File: src/rtl/cpu_pkg.sv
// Shared CPU definitions: MEM-stage FSM states and data-memory wait defaults.
package cpu_pkg;

   typedef enum logic [1:0] {
      StIdle,
      StWait,
      StDone
   } mem_state_e;

   localparam int unsigned MaxWaitDefault = 15;
   localparam int unsigned WaitCntW       = 16;

endpackage

File: src/rtl/mem_wait_timer.sv
// Counts enabled cycles since the last clear; flags the cycle that is the limit-th one.
module mem_wait_timer
   import cpu_pkg::*;
(
   input  logic                clk,
   input  logic                reset,
   input  logic                clear_i,
   input  logic                enable_i,
   input  logic [WaitCntW-1:0] limit_i,
   output logic                expired_o
);

   logic [WaitCntW-1:0] count_q, count_d;

   always_comb begin
      count_d = count_q;
      if (clear_i) begin
         count_d = '0;
      end else if (enable_i) begin
         count_d = count_q + WaitCntW'(1);
      end
   end

   // count_q holds the number of earlier enabled cycles, so this is the limit-th one
   assign expired_o = enable_i && (count_q == limit_i - WaitCntW'(1));

   always_ff @(posedge clk) begin
      if (reset) begin
         count_q <= '0;
      end else begin
         count_q <= count_d;
      end
   end

endmodule

File: src/rtl/mem_access.sv
// MEM pipeline stage: drives the data-memory bus, stalls upstream until ack or timeout.
// Optional build macro MEM_ACCESS_ALIGN_CHECK_EN rejects misaligned accesses with bus_err.
module mem_access
   import cpu_pkg::*;
#(
   parameter int unsigned MAX_WAIT = MaxWaitDefault
) (
   input  logic        clk,
   input  logic        reset,
   input  logic        mem_read_in,
   input  logic        mem_write_in,
   input  logic [31:0] alu_out_in,
   input  logic [31:0] wdata_in,
   input  logic [4:0]  rfile_wn_in,
   input  logic        MemtoReg_in,
   input  logic        RegWrite_in,
   output logic [31:0] alu_out_out,
   output logic [31:0] rd_out,
   output logic [4:0]  rfile_wn_out,
   output logic        MemtoReg_out,
   output logic        RegWrite_out,
   output logic        dmem_req,
   output logic        dmem_we,
   output logic [31:0] dmem_addr,
   output logic [31:0] dmem_wdata,
   input  logic        dmem_ack,
   input  logic [31:0] dmem_rdata,
   output logic        stall_out,
   output logic        bus_err
);

   mem_state_e  state_q, state_d;
   logic        req_q, req_d, we_q, we_d, bus_err_q, bus_err_d;
   logic [31:0] addr_q, addr_d, wdata_q, wdata_d, rd_q, rd_d;
   logic        access, misalign, timer_clear, timer_en, timer_expired;
   logic [31:0] issue_addr;

   assign access = mem_read_in | mem_write_in;

`ifdef MEM_ACCESS_ALIGN_CHECK_EN
   assign misalign   = (alu_out_in[1:0] != 2'b00);
   assign issue_addr = alu_out_in;
`else
   assign misalign   = 1'b0;
   assign issue_addr = {alu_out_in[31:2], 2'b00};
`endif

   mem_wait_timer u_wait_timer (
      .clk       (clk),
      .reset     (reset),
      .clear_i   (timer_clear),
      .enable_i  (timer_en),
      .limit_i   (WaitCntW'(MAX_WAIT)),
      .expired_o (timer_expired)
   );

   always_comb begin
      state_d     = state_q;
      req_d       = req_q;
      we_d        = we_q;
      addr_d      = addr_q;
      wdata_d     = wdata_q;
      rd_d        = rd_q;
      bus_err_d   = 1'b0;
      timer_clear = 1'b0;
      timer_en    = 1'b0;
      unique case (state_q)
         StIdle: begin
            if (access) begin
               timer_clear = 1'b1;
               if (misalign) begin
                  state_d   = StDone;
                  bus_err_d = 1'b1;
                  if (!mem_write_in) rd_d = '0;
               end else begin
                  state_d = StWait;
                  req_d   = 1'b1;
                  we_d    = mem_write_in;  // read+write together counts as a store
                  addr_d  = issue_addr;
                  wdata_d = wdata_in;
               end
            end
         end
         StWait: begin
            timer_en = 1'b1;
            // ack takes priority over a timeout landing in the same cycle
            if (dmem_ack) begin
               if (!we_q) rd_d = dmem_rdata;
               req_d   = 1'b0;
               we_d    = 1'b0;
               state_d = StDone;
            end else if (timer_expired) begin
               bus_err_d = 1'b1;
               rd_d      = '0;
               req_d     = 1'b0;
               we_d      = 1'b0;
               state_d   = StDone;
            end
         end
         StDone: begin
            state_d = StIdle;
         end
         default: begin
            state_d = StIdle;
         end
      endcase
   end

   always_ff @(posedge clk) begin
      if (reset) begin
         state_q   <= StIdle;
         req_q     <= 1'b0;
         we_q      <= 1'b0;
         addr_q    <= '0;
         wdata_q   <= '0;
         rd_q      <= '0;
         bus_err_q <= 1'b0;
      end else begin
         state_q   <= state_d;
         req_q     <= req_d;
         we_q      <= we_d;
         addr_q    <= addr_d;
         wdata_q   <= wdata_d;
         rd_q      <= rd_d;
         bus_err_q <= bus_err_d;
      end
   end

   assign stall_out    = ((state_q == StIdle) && access) || (state_q == StWait);
   assign RegWrite_out = RegWrite_in & ~stall_out;
   assign alu_out_out  = alu_out_in;
   assign rfile_wn_out = rfile_wn_in;
   assign MemtoReg_out = MemtoReg_in;
   assign rd_out       = rd_q;
   assign bus_err      = bus_err_q;
   assign dmem_req     = req_q;
   assign dmem_we      = we_q;
   assign dmem_addr    = addr_q;
   assign dmem_wdata   = wdata_q;

endmodule

File: config.mk
export PLATFORM = asap7
export DESIGN_NAME = mem_access
export DESIGN_NICKNAME = d
export VERILOG_FILES = /design/src/rtl/cpu_pkg.sv /design/src/rtl/mem_wait_timer.sv /design/src/rtl/mem_access.sv
export SDC_FILE = /design/constraint.sdc
export NUM_CORES = 1
export LEC_CHECK = 0
export BUFFER_PORTS_ARGS = -buffer_cell BUFx2_ASAP7_75t_R
export CORE_MARGIN = 0.5
export CORE_UTILIZATION = 55
export CORNER = TC
export CTS_CLUSTER_SIZE = 16
export DETAILED_ROUTE_END_ITERATION = 8
export PLACE_DENSITY_LB_ADDON = 0.2
export REMOVE_ABC_BUFFERS = 1
export SLEW_MARGIN = 20
export SYNTH_ARGS = -nofsm -noshare
export SYNTH_HDL_FRONTEND = slang
export SYNTH_SLANG_ARGS = --single-unit
File: constraint.sdc
# times in ps, capacitances in fF
create_clock -name clk -period 380 [get_ports clk]
set_input_delay 19 -clock clk [delete_from_list [all_inputs] [get_ports clk]]
set_output_delay 19 -clock clk [all_outputs]
set_load 1 [all_outputs]
Word-level counts from Yosys, hierarchy flattened
Cells that the tools add are included.
Operators by class
  add/sub/neg operators: 1
  equality and inequality tests: 5
  mux-type cells: 17
  bitwise operators: 4
  reduce and logical (&&, ||, !) cells: 12
Operators by type and width (number)
  $mux W32: 3
  $add A16 B1 Y16 const B: 1
  $eq A16 B4 Y1 const B: 1
  $mux W1: 8
  $mux W2: 3
  $reduce_and A3 Y1: 2
  $ne A2 B2 Y1 const B: 2
  $pmux W1 S2: 2
  $pmux W2 S2: 1
  $reduce_and A2 Y1: 2
  $reduce_bool A2 Y1: 2
  $ne A3 B3 Y1 const B: 1
  $reduce_or A3 Y1: 1
  $eq A2 B1 Y1 const B: 1
  $logic_and A1 B1 Y1: 2
  $logic_not A2 Y1: 1
  $not A1 Y1: 2
  $reduce_or A2 Y1: 1
  $and A1 B1 Y1: 1
  $logic_or A1 B1 Y1: 1
  $or A1 B1 Y1: 1
Storage, ports and cells
  flip-flop bits (word level): 115
  input port bits: 108

Depth between registers and ports, before layout
Gate-level depths: netlist of run 1.
  depth after elaboration: 6
  mapped depth: 7
  depth with buffers taken out: 4

Hierarchy
A second synthesis of run 1 with hierarchy kept.
Second synthesis, totals
  cells, all modules: 661
  area total of the unflattened synthesis: 81.138 um2
By module, submodules not included
  mem_access: instances 1, cells each 522, area an instance 63.846 um2, sequential area each 28.868 um2
  mem_wait_timer: instances 1, cells each 139, area an instance 17.292 um2, sequential area each 4.666 um2

Least setup slack after synthesis of run 1
No wires, ideal clock.
  kind: reg-to-reg
  start point: register u_wait_timer.count_q[3]
  end point: register u_wait_timer.count_q[14]
  data arrival time: 240.5 ps
  data required time: 373.2 ps
  setup slack: 132.8 ps
  cell stages (with the launch flop): 6
  buffers on the path: 1
  period minus slack after synthesis: 247.2 ps
  cells stage by stage: DFFHQNx1 > BUFx6f > OR3x1 > OR5x1 > OR4x1 > OA211x2
On the way
  cells in the longest elaborated chain, start to end: 1
RTL lines
  start, declared: RTL line mem_wait_timer.sv:13  | logic [WaitCntW-1:0] count_q, count_d;
  start signal, assigned: RTL line mem_wait_timer.sv:31  | count_q <= count_d;
  $add A16 B1 Y16: RTL line mem_wait_timer.sv:20  | count_d = count_q + WaitCntW'(1);
Every way passes these cells.
A chain may end at the register's enable or synchronous reset.

Worst setup path after layout of run 1
  start point: register state_q[1]
  end point: register wdata_q[18] (netlist: dmem_wdata[18])
On the way
  cells in the longest elaborated chain, start to end: 2
RTL lines
  start, declared: RTL line mem_access.sv:32  | mem_state_e state_q, state_d;
  start signal, assigned: RTL line mem_access.sv:111  | state_q <= StIdle;
  start signal, assigned: RTL line mem_access.sv:119  | state_q <= state_d;
  $logic_not A2 Y1: RTL line mem_access.sv:67  | unique case (state_q)
  $reduce_and A2 Y1 (no line)
  end signal, assigned: RTL line mem_access.sv:123  | wdata_q <= wdata_d;
  end, declared: RTL line mem_access.sv:34  | logic [31:0] addr_q, addr_d, wdata_q, wdata_d, rd_q, rd_d;
Every way passes these cells.

==> flow_metrics.tcl, run 1 <==
set metrics [dict create \
    wirelength_m2_um 705 \
    final_nets 1188 \
    cpPeakStageDelay_ps 83 \
    leakage_nw 113 \
    status "finished, final reports clean" \
    cts_max_level 4 \
    cp_top_family "compound AO/OA/AOI/OAI gates" \
    setup_viol 0 \
    grt_pass1_vias 6991 \
    synth_area_leaders "DFFHQNx1 41%, AO31x2 9.7%, OA211x2 9.6%" \
    synth_common_cells "115 x DFFHQNx1, 113 x INVx1, 79 x BUFx2, 67 x OA211x2, 66 x OR2x2" \
    path_buf_inv 2 \
    max-cap-violations 0 \
    synth_comb_area_leader "simple AND/OR/NAND/NOR gates" \
    worstMarginPinSlew_ps 161 \
    grt_usage_pct 14.3 \
    rsz0062_at_grt "false" \
    fmax_mhz 3020 \
    initial_core_util_pct 55.4 \
    crit_type "flop to flop" \
    die_area_um2 174 \
    firstDrtPassIters 4 \
    start_kind "flop" \
    synthCells 635 \
    finalMaxSlewViolations 0 \
    gp_congestion 0.573 \
    drt_iter0_drc 139 \
    cp_common_cell "OA211x2" \
    synthMostInstantiatedCell "DFFHQNx1" \
    clock_skew_ps 6.71 \
    clock_latency_ps 84 \
    slowest_stage "DFFHQNx1" \
    clock_path_buffers 2 \
    vias_per_cell 6.50 \
    finalSetupTns_ps 0 \
    cts.reportedPaths.clkPinSlew_ps 13 \
    path_cells "OA211x2 > BUFx3 > OR2x2 > OA211x2 > BUFx2" \
    ys_seq_elements 115 \
    gr-total-overflow 0 \
    io_pins 247 \
    clockRootBuffer "BUFx4" \
    worstPathRequired_ps 458 \
    ir_drop_v 0.00370 \
    synth_warnings 1 \
    drc 0 \
    cts_setup_buffers 0 \
    crit_fanout 62 \
    core_area_um2 148 \
    hold_viol 0 \
    wl_m4_um 248 \
    ys.flop_type "DFFHQNx1" \
    rows 45 \
    period_share_pct 87.2 \
    async_flop_share_pct 0 \
    cts_buffers 17 \
    synth-compound-area-share_pct 21.8 \
    grt_max_degree 63 \
    netlist_area_um2 81.8 \
    grt_pass1_wl_um 3200 \
    synth_fa_ha_area_share_pct 0 \
    cp-end-kind "flop" \
    wirelength_um 2310 \
    num_vias 7680 \
    ys_types 31 \
    cts_sinks 115 \
    cts.repair.resized 0 \
    synth_top_cell_area_share_pct 41.0 \
    io_buffer_count 228 \
    cts_hold_buf 182 \
    postRouteAntennaNets 0 \
    die-width_um 13.2 \
    holdCritPathClass "primary input to flop" \
    syn2layout_area_growth_pct 48.2 \
    synth-simple-area-share_pct 22.3 \
    finalCriticalPeriod_ps 331 \
    tritoncts "done" \
    final_util_pct 82.1 \
    dr_wl_m3_um 1170 \
    wl_per_cell_um 1.95 \
    cp.arrival_ps 409 \
    synth_xor_area_share_pct 0.196 \
    syn_area_per_cell_um2 0.129 \
    power.density_nw_per_um2 9220 \
    place_hpwl_um 1280 \
    yosysSeqAreaShare_pct 41.0 \
    die_h_um 13.2 \
    max_slew_margin_pct 49.5 \
    drive_gt1_share_pct 66.6 \
    synth_top_area_cell "DFFHQNx1" \
    n_antenna_cell 0 \
]
[worst reg2reg max path, stage delays in order (launching register included)]
cell and delay (ps):
DFFHQNx1 83, OA211x2 66, BUFx3 59, OR2x2 62, OA211x2 36, BUFx2 22
[flip-flops by register name, indices dropped and copies added, names as in the netlist]
register and count:
u_wait_timer.count_q 16, bus_err 1, dmem_wdata 32, dmem_addr 30, state_q 2, dmem_req 1
dmem_we 1, rd_out 32
[stage by stage]
| stage | worst slack (ps) | power (W) | instance area, um^2 | hold slack (ps) | cells |
|---|---|---|---|---|---|
| finish | 48.7 | 0.00112 | 121 | 3.89 | 1181 |
| global route | 40.3 | 0.00114 | 121 | 0.318 | 1181 |
| detailed placement | 75.7 | 0.000620 | 95.6 | 38.0 | 878 |
| floorplan | 38.1 | 0.000543 | 75.0 | 13.7 | 546 |
| global placement | 83.0 | 0.000618 | 95.6 | 38.0 | 878 |
| CTS | 59.9 | 0.00109 | 115 | -31.9 | 1090 |
[placed cells by master, fill, tap and decap left out, types with 2 or more instances in the layout]
cell type	instances
AND2x2	7
AND3x1	11
AND4x1	40
AND5x1	5
AO21x1	5
AO31x2	34
AOI21x1	2
BUFx10	17
BUFx2	502
BUFx24	3
BUFx3	12
BUFx4f	4
BUFx6f	2
DFFHQNx1	115
INVx1	112
INVx2	2
INVx3	4
NAND2x1	3
NAND3x1	2
NOR2x1	35
NOR3x1	3
OA211x2	67
OA21x2	2
OAI21x1	6
OR2x2	66
OR3x1	14
OR4x1	4
OR5x1	3
TIELOx1	2
[where the power goes]
part	internal (W)	switching (W)
Sequential	0.000402	0.0000127
Clock	0.000299	0.000152
Combinational	0.000144	0.000108
[path summary, 6_finish.rpt]
check | from | end | slack [ps] | cells past startpoint
min | dmem_ack | state_q[1]$_SDFFE_PP0P_ | 4 | 4
min reg2reg | u_wait_timer.count_q[12]$_SDFFE_PP0P_ | u_wait_timer.count_q[12]$_SDFFE_PP0P_ | 65 | 1
max reg2reg | state_q[1]$_SDFFE_PP0P_ | dmem_wdata[18]$_SDFFE_PP0P_ | 49 | 5
max | state_q[1]$_SDFFE_PP0P_ | dmem_wdata[18]$_SDFFE_PP0P_ | 49 | 5
[final cells by class]
type / instances / area (um^2)
clock buffer: 26 / 5.42
clock inverter: 4 / 0.321
fill: 535 / 26.4
inverter: 115 / 5.09
multi-input combinational: 314 / 36.3
sequential: 115 / 33.5
tap: 90 / 2.62
tie: 2 / 0.0875
timing repair buffer: 515 / 37.9
[cell families (layout without fill, tap and decap cells)]
group                     after synthesis  in the layout
xor gates and xnor gates                1              1
DFF                                   115            115
other                                   1              2
buffers and inverters                 205            660
AOI/OAI and AO/OA                     119            119
and+or+nand+nor                       194            194
[layer usage]
metal	GRT usage (%)	vias to the layer above	part of all wire [%]
M1	-	2961	-
M2	28.8	3839	31
M3	28.9	666	51
M4	5.17	204	11
M5	5.27	10	6.0
M6	2.86	0	1.7
M7	0	-	0
Power figures use the tool's default switching activity.
==> run 2: changes to the inputs <==
--- a/config.mk
+++ b/config.mk
@@ -7,7 +7,7 @@
 export LEC_CHECK = 0
 export BUFFER_PORTS_ARGS = -buffer_cell BUFx2_ASAP7_75t_R
 export CORE_MARGIN = 0.5
-export CORE_UTILIZATION = 55
+export CORE_UTILIZATION = 40
 export CORNER = TC
 export CTS_CLUSTER_SIZE = 16
 export DETAILED_ROUTE_END_ITERATION = 8
==> constraint.sdc (replaced) <==
# times in ps, capacitances in fF
create_clock -name clk -period 290 [get_ports clk]
set_input_delay 14.5 -clock clk [delete_from_list [all_inputs] [get_ports clk]]
set_output_delay 14.5 -clock clk [all_outputs]
set_load 1 [all_outputs]
==> flow_metrics.tcl, run 2 (synthesized netlist as in run 1, its figures left out) <==
set metrics [dict create \
    period_share_pct 97.1 \
    grt_usage_pct 10.0 \
    wl_per_cell_um 1.70 \
    gr-total-overflow 0 \
    cp_top_family "compound AO/OA/AOI/OAI gates" \
    p_sw_w 0.000376 \
    wirelength_um 2070 \
    hold_viol 0 \
    dp_cells 896 \
    design_area_um2 125 \
    multi_input_area_um2 36.3 \
    cts_buffers 17 \
    cpPeakStageDelay_ps 67 \
    ir_drop_v 0.00557 \
    grt_pass1_vias 6818 \
    cp-end-kind "flop" \
    die_h_um 15.3 \
    cp_common_cell "OA211x2" \
    finalMaxSlewViolations 0 \
    slowest_stage "DFFHQNx2" \
    syn2layout_area_growth_pct 52.6 \
    worstPathRequired_ps 366 \
    clock_skew_ps 5.38 \
    pre_cts_slack_ps 6.49 \
    crit_type "flop to flop" \
    setup_viol 0 \
    grt_pass1_wl_um 3050 \
    placed_area_um2 96.6 \
    finalCriticalPeriod_ps 281 \
    io_buffer_count 228 \
    clockRootBuffer "BUFx4" \
    p_clk_share_pct 43.2 \
    core_area_um2 200 \
    layout_common_cells "516 x BUFx2, 114 x DFFHQNx1, 112 x INVx1" \
    cts.reportedPaths.clkPinSlew_ps 15 \
    path_depth 5 \
    cts_sinks 115 \
    drc 0 \
    initial_core_util_pct 40.9 \
    gp_congestion 0.567 \
    worstMarginPinSlew_ps 134 \
    power.density_nw_per_um2 12300 \
    vias_per_cell 6.13 \
    final_nets 1209 \
    holdCritPathClass "primary input to flop" \
    fin_ws_ps 8.51 \
    die-width_um 15.3 \
    postRouteAntennaNets 0 \
    rows 52 \
    die_area_um2 234 \
    combPwrFrac_pct 21.8 \
    leakage_nw 117 \
    reg2reg_depth 5 \
    fill_cells 963 \
    firstDrtPassIters 4 \
    rsz0062_at_grt "false" \
    regArea_um2 33.5 \
    crit_fanout 42 \
    n_antenna_cell 0 \
    cts_max_level 4 \
    fmax_mhz 3550 \
    grt_max_degree 51 \
    internal-power_w 0.00117 \
    swShare_pct 24.4 \
    drive_gt1_share_pct 67.4 \
    start_kind "flop" \
    drt_iter0_drc 161 \
    max_slew_margin_pct 58.3 \
    path_cells "OA211x2 > BUFx4 > OR2x2 > OA211x2 > BUFx2" \
    layout_commonest_cell "BUFx2" \
    tritoncts "done" \
    finalSetupTns_ps 0 \
    status "finished, final reports clean" \
    num_vias 7464 \
    finalNonFillerCells 1217 \
    clock_latency_ps 83 \
    seq_power_share_pct 35.0 \
    io_pins 247 \
    max-cap-violations 0 \
    cp.arrival_ps 358 \
    clock_path_buffers 2 \
    hold_depth 4 \
    place_hpwl_um 1290 \
    path_buf_inv 2 \
]
==> run 2: what timing repair did <==
action	in CTS	in global routing
gates resized for setup	0	2
endpoints found under the setup margin	0	43
hold buffers	188	100
setup buffers	0	2
endpoints found under the hold margin	99	55
==> run 2: worst reg2reg max path, stage delays in order, from the launching register on <==
cell	delay, ps
DFFHQNx2	67
OA211x2	52
BUFx4	52
OR2x2	50
OA211x2	35
BUFx2	20
==> run 2: final cells by class <==
cell class                      count  area share, %
Tap cell                          104           2.43
Multi-Input combinational cell    314           29.1
Clock inverter                      8          0.970
Timing Repair Buffer              536           31.9
Tie cell                            2         0.0701
Sequential cell                   115           26.9
Inverter                          115           4.08
Clock buffer                       23           4.61
==> run 2: per-layer routing <==
| metal | track usage (%) | vias to the layer above | routed length [um] | part of all wire, % |
|---|---|---|---|---|
| M2 | 21.1 | 3777 | 722 | 35 |
| M7 | 0 | - | 0 | 0 |
| M3 | 20.9 | 484 | 1070 | 52 |
| M6 | 0.169 | 0 | 1 | 0.048 |
| M4 | 2.95 | 191 | 158 | 7.6 |
| M5 | 3.86 | 8 | 116 | 5.6 |
| M1 | - | 3004 | - | - |
==> run 2: final timing paths <==
check                                           to  slack (ps)                                   from
max                     dmem_addr[11]$_SDFFE_PP0P_           9                state_q[1]$_SDFFE_PP0P_
max reg2reg             dmem_addr[11]$_SDFFE_PP0P_           9                state_q[1]$_SDFFE_PP0P_
min                          dmem_req$_SDFFE_PP0P_           7                                  reset
min reg2reg  u_wait_timer.count_q[12]$_SDFFE_PP0P_          73  u_wait_timer.count_q[12]$_SDFFE_PP0P_
==> run 2: power by group through the flow <==
stage,clock (W),combinational (W),sequential [W]
3_5_place_dp,0,0.000263,0.000554
4_1_cts,0.000671,0.000305,0.000540
6_report,0.000666,0.000336,0.000539
2_1_floorplan,0,0.000159,0.000553
3_3_place_gp,0,0.000261,0.000554
5_1_grt,0.000689,0.000352,0.000540
==> run 2: per-stage QoR <==
stage,utilization (%),hold WS [ps],total power [W]
CTS,58.6,-36.8,0.00152
global route,62.4,3.36,0.00158
detailed placement,48.3,29.0,0.000816
floorplan,-,9.21,0.000712
finish,62.4,6.61,0.00154
global placement,48.3,29.0,0.000814
==> run 3: changes to the inputs <==
==> constraint.sdc (replaced) <==
# times in ps, capacitances in fF
create_clock -name clk -period 255 [get_ports clk]
set_input_delay 12.75 -clock clk [delete_from_list [all_inputs] [get_ports clk]]
set_output_delay 12.75 -clock clk [all_outputs]
set_load 1 [all_outputs]
==> flow_metrics.tcl, run 3 (synthesized netlist as in run 1, its figures left out) <==
set metrics [dict create \
    hold_viol 0 \
    wl_m4_um 172 \
    rsz0062_at_grt "true" \
    grt_pass1_vias 6956 \
    max-cap-violations 0 \
    rr_startpoint "u_wait_timer.count_q[2]$_SDFFE_PP0P_" \
    cp.arrival_ps 323 \
    final_nets 1229 \
    grt_max_degree 63 \
    internal-power_w 0.00120 \
    die-width_um 15.3 \
    rrSetupSlack_ps 6 \
    fmax_mhz 4010 \
    crit_type "flop to flop" \
    io_buffer_count 228 \
    grt_usage_pct 10.1 \
    core_area_um2 200 \
    wirelength_um 2140 \
    p_sw_w 0.000415 \
    wl_per_cell_um 1.73 \
    worstPathRequired_ps 329 \
    firstDrtPassIters 3 \
    num_vias 7646 \
    gr-total-overflow 0 \
    period_share_pct 97.8 \
    clockRootBuffer "BUFx4" \
    initial_core_util_pct 40.9 \
    regArea_um2 33.6 \
    max_slew_margin_pct 69.7 \
    holdCritPathClass "primary input to flop" \
    seq_power_share_pct 37.9 \
    hold-worst-slack_ps 5.87 \
    multi_input_area_um2 36.3 \
    cp-end-kind "flop" \
    layout_common_cells "512 x BUFx2, 113 x DFFHQNx1, 112 x INVx1" \
    n_antenna_cell 0 \
    place_hpwl_um 1330 \
    finalMaxSlewViolations 0 \
    crit_fanout 6 \
    finalCriticalPeriod_ps 249 \
    postRouteAntennaNets 0 \
    worstMarginPinSlew_ps 96.9 \
    drt_iter0_drc 127 \
    clock_latency_ps 82 \
    die_area_um2 234 \
    swShare_pct 25.6 \
    dr_wl_m3_um 1110 \
    rows 52 \
    crit_path_start "u_wait_timer.count_q[2]$_SDFFE_PP0P_" \
    io_pins 247 \
    drc 0 \
    power.density_nw_per_um2 12900 \
    pre_cts_slack_ps 0.557 \
    layout_commonest_cell "BUFx2" \
    combPwrFrac_pct 23.7 \
    syn2layout_area_growth_pct 53.3 \
    cts_buffers 17 \
    clock_path_buffers 2 \
    die_h_um 15.3 \
    clock_skew_ps 4.96 \
    tritoncts "done" \
    status "finished, final reports clean" \
    leakage_nw 119 \
    ir_drop_v 0.00512 \
    cts_sinks 115 \
    drive_gt1_share_pct 68.1 \
    setup_viol 0 \
    p_clk_share_pct 38.4 \
    hold_start "reset" \
    fill_cells 966 \
    cts.reportedPaths.clkPinSlew_ps 14 \
    start_kind "flop" \
    vias_per_cell 6.18 \
    cts_max_level 4 \
    gp_congestion 0.558 \
    fin_ws_ps 5.65 \
    grt_pass1_wl_um 3060 \
    wirelength_m2_um 731 \
]
[run 3: worst paths after layout]
path                                      endpoint  cells after the start
max          u_wait_timer.count_q[14]$_SDFFE_PP0P_                      4
min                          dmem_req$_SDFFE_PP0P_                      4
max reg2reg  u_wait_timer.count_q[14]$_SDFFE_PP0P_                      4
min reg2reg  u_wait_timer.count_q[12]$_SDFFE_PP0P_                      2
[run 3: worst max-delay path: stages, from the launching register on]
cell      delay (ps)
DFFHQNx2          70
OR3x1             34
OR5x1             55
OR4x1             44
OA211x2           38
[run 3: power groups by stage]
stage / logic [W] / registers (W) / clock network (W)
floorplan: 0.000181 / 0.000629 / 0
global placement: 0.000302 / 0.000629 / 0
detailed placement: 0.000305 / 0.000629 / 0
CTS: 0.000351 / 0.000614 / 0.000629
global route: 0.000400 / 0.000615 / 0.000649
finish: 0.000383 / 0.000614 / 0.000622
[run 3: area by class of cell]
class                   instances  area share (%)
tie cells                       2          0.0698
multi-input cells             314            28.9
clock buffers                  23            3.64
repair buffers                556            33.5
flip-flops and latches        115            26.8
well taps                     104            2.42
inverters                     115            4.06
clock inverters                 9           0.616
[run 3: through the flow]
| stage | instance area (um^2) | std cells | TNS [ps] | utilization, % | power (W) |
|---|---|---|---|---|---|
| floorplan | 75.0 | 546 | -7904 | - | 0.000809 |
| global placement | 98.4 | 913 | 0 | 49.1 | 0.000931 |
| detailed placement | 98.4 | 913 | 0 | 49.1 | 0.000934 |
| CTS | 118 | 1138 | 0 | 58.9 | 0.00159 |
| global route | 125 | 1238 | -9.52 | 62.6 | 0.00166 |
| finish | 125 | 1238 | 0 | 62.6 | 0.00162 |
[run 3: per-layer routing]
metal  GRT usage, %  part of all wire [%]  vias up
M1                -                     -     3045
M2             21.0                    34     3905
M3             21.3                    52      488
M4             3.10                   8.1      200
M5             3.86                   5.7        8
M6            0.169                 0.047        0
M7                0                     0        -
[run 3: what timing repair did]
action / CTS / global route
gates cloned: 0 / 0
setup buffers: 3 / 3
hold buffers: 190 / 97
pin swaps: 0 / 2
resized for setup: 1 / 8
hold endpoints to repair: 99 / 70
endpoints found under the setup margin: 2 / 35
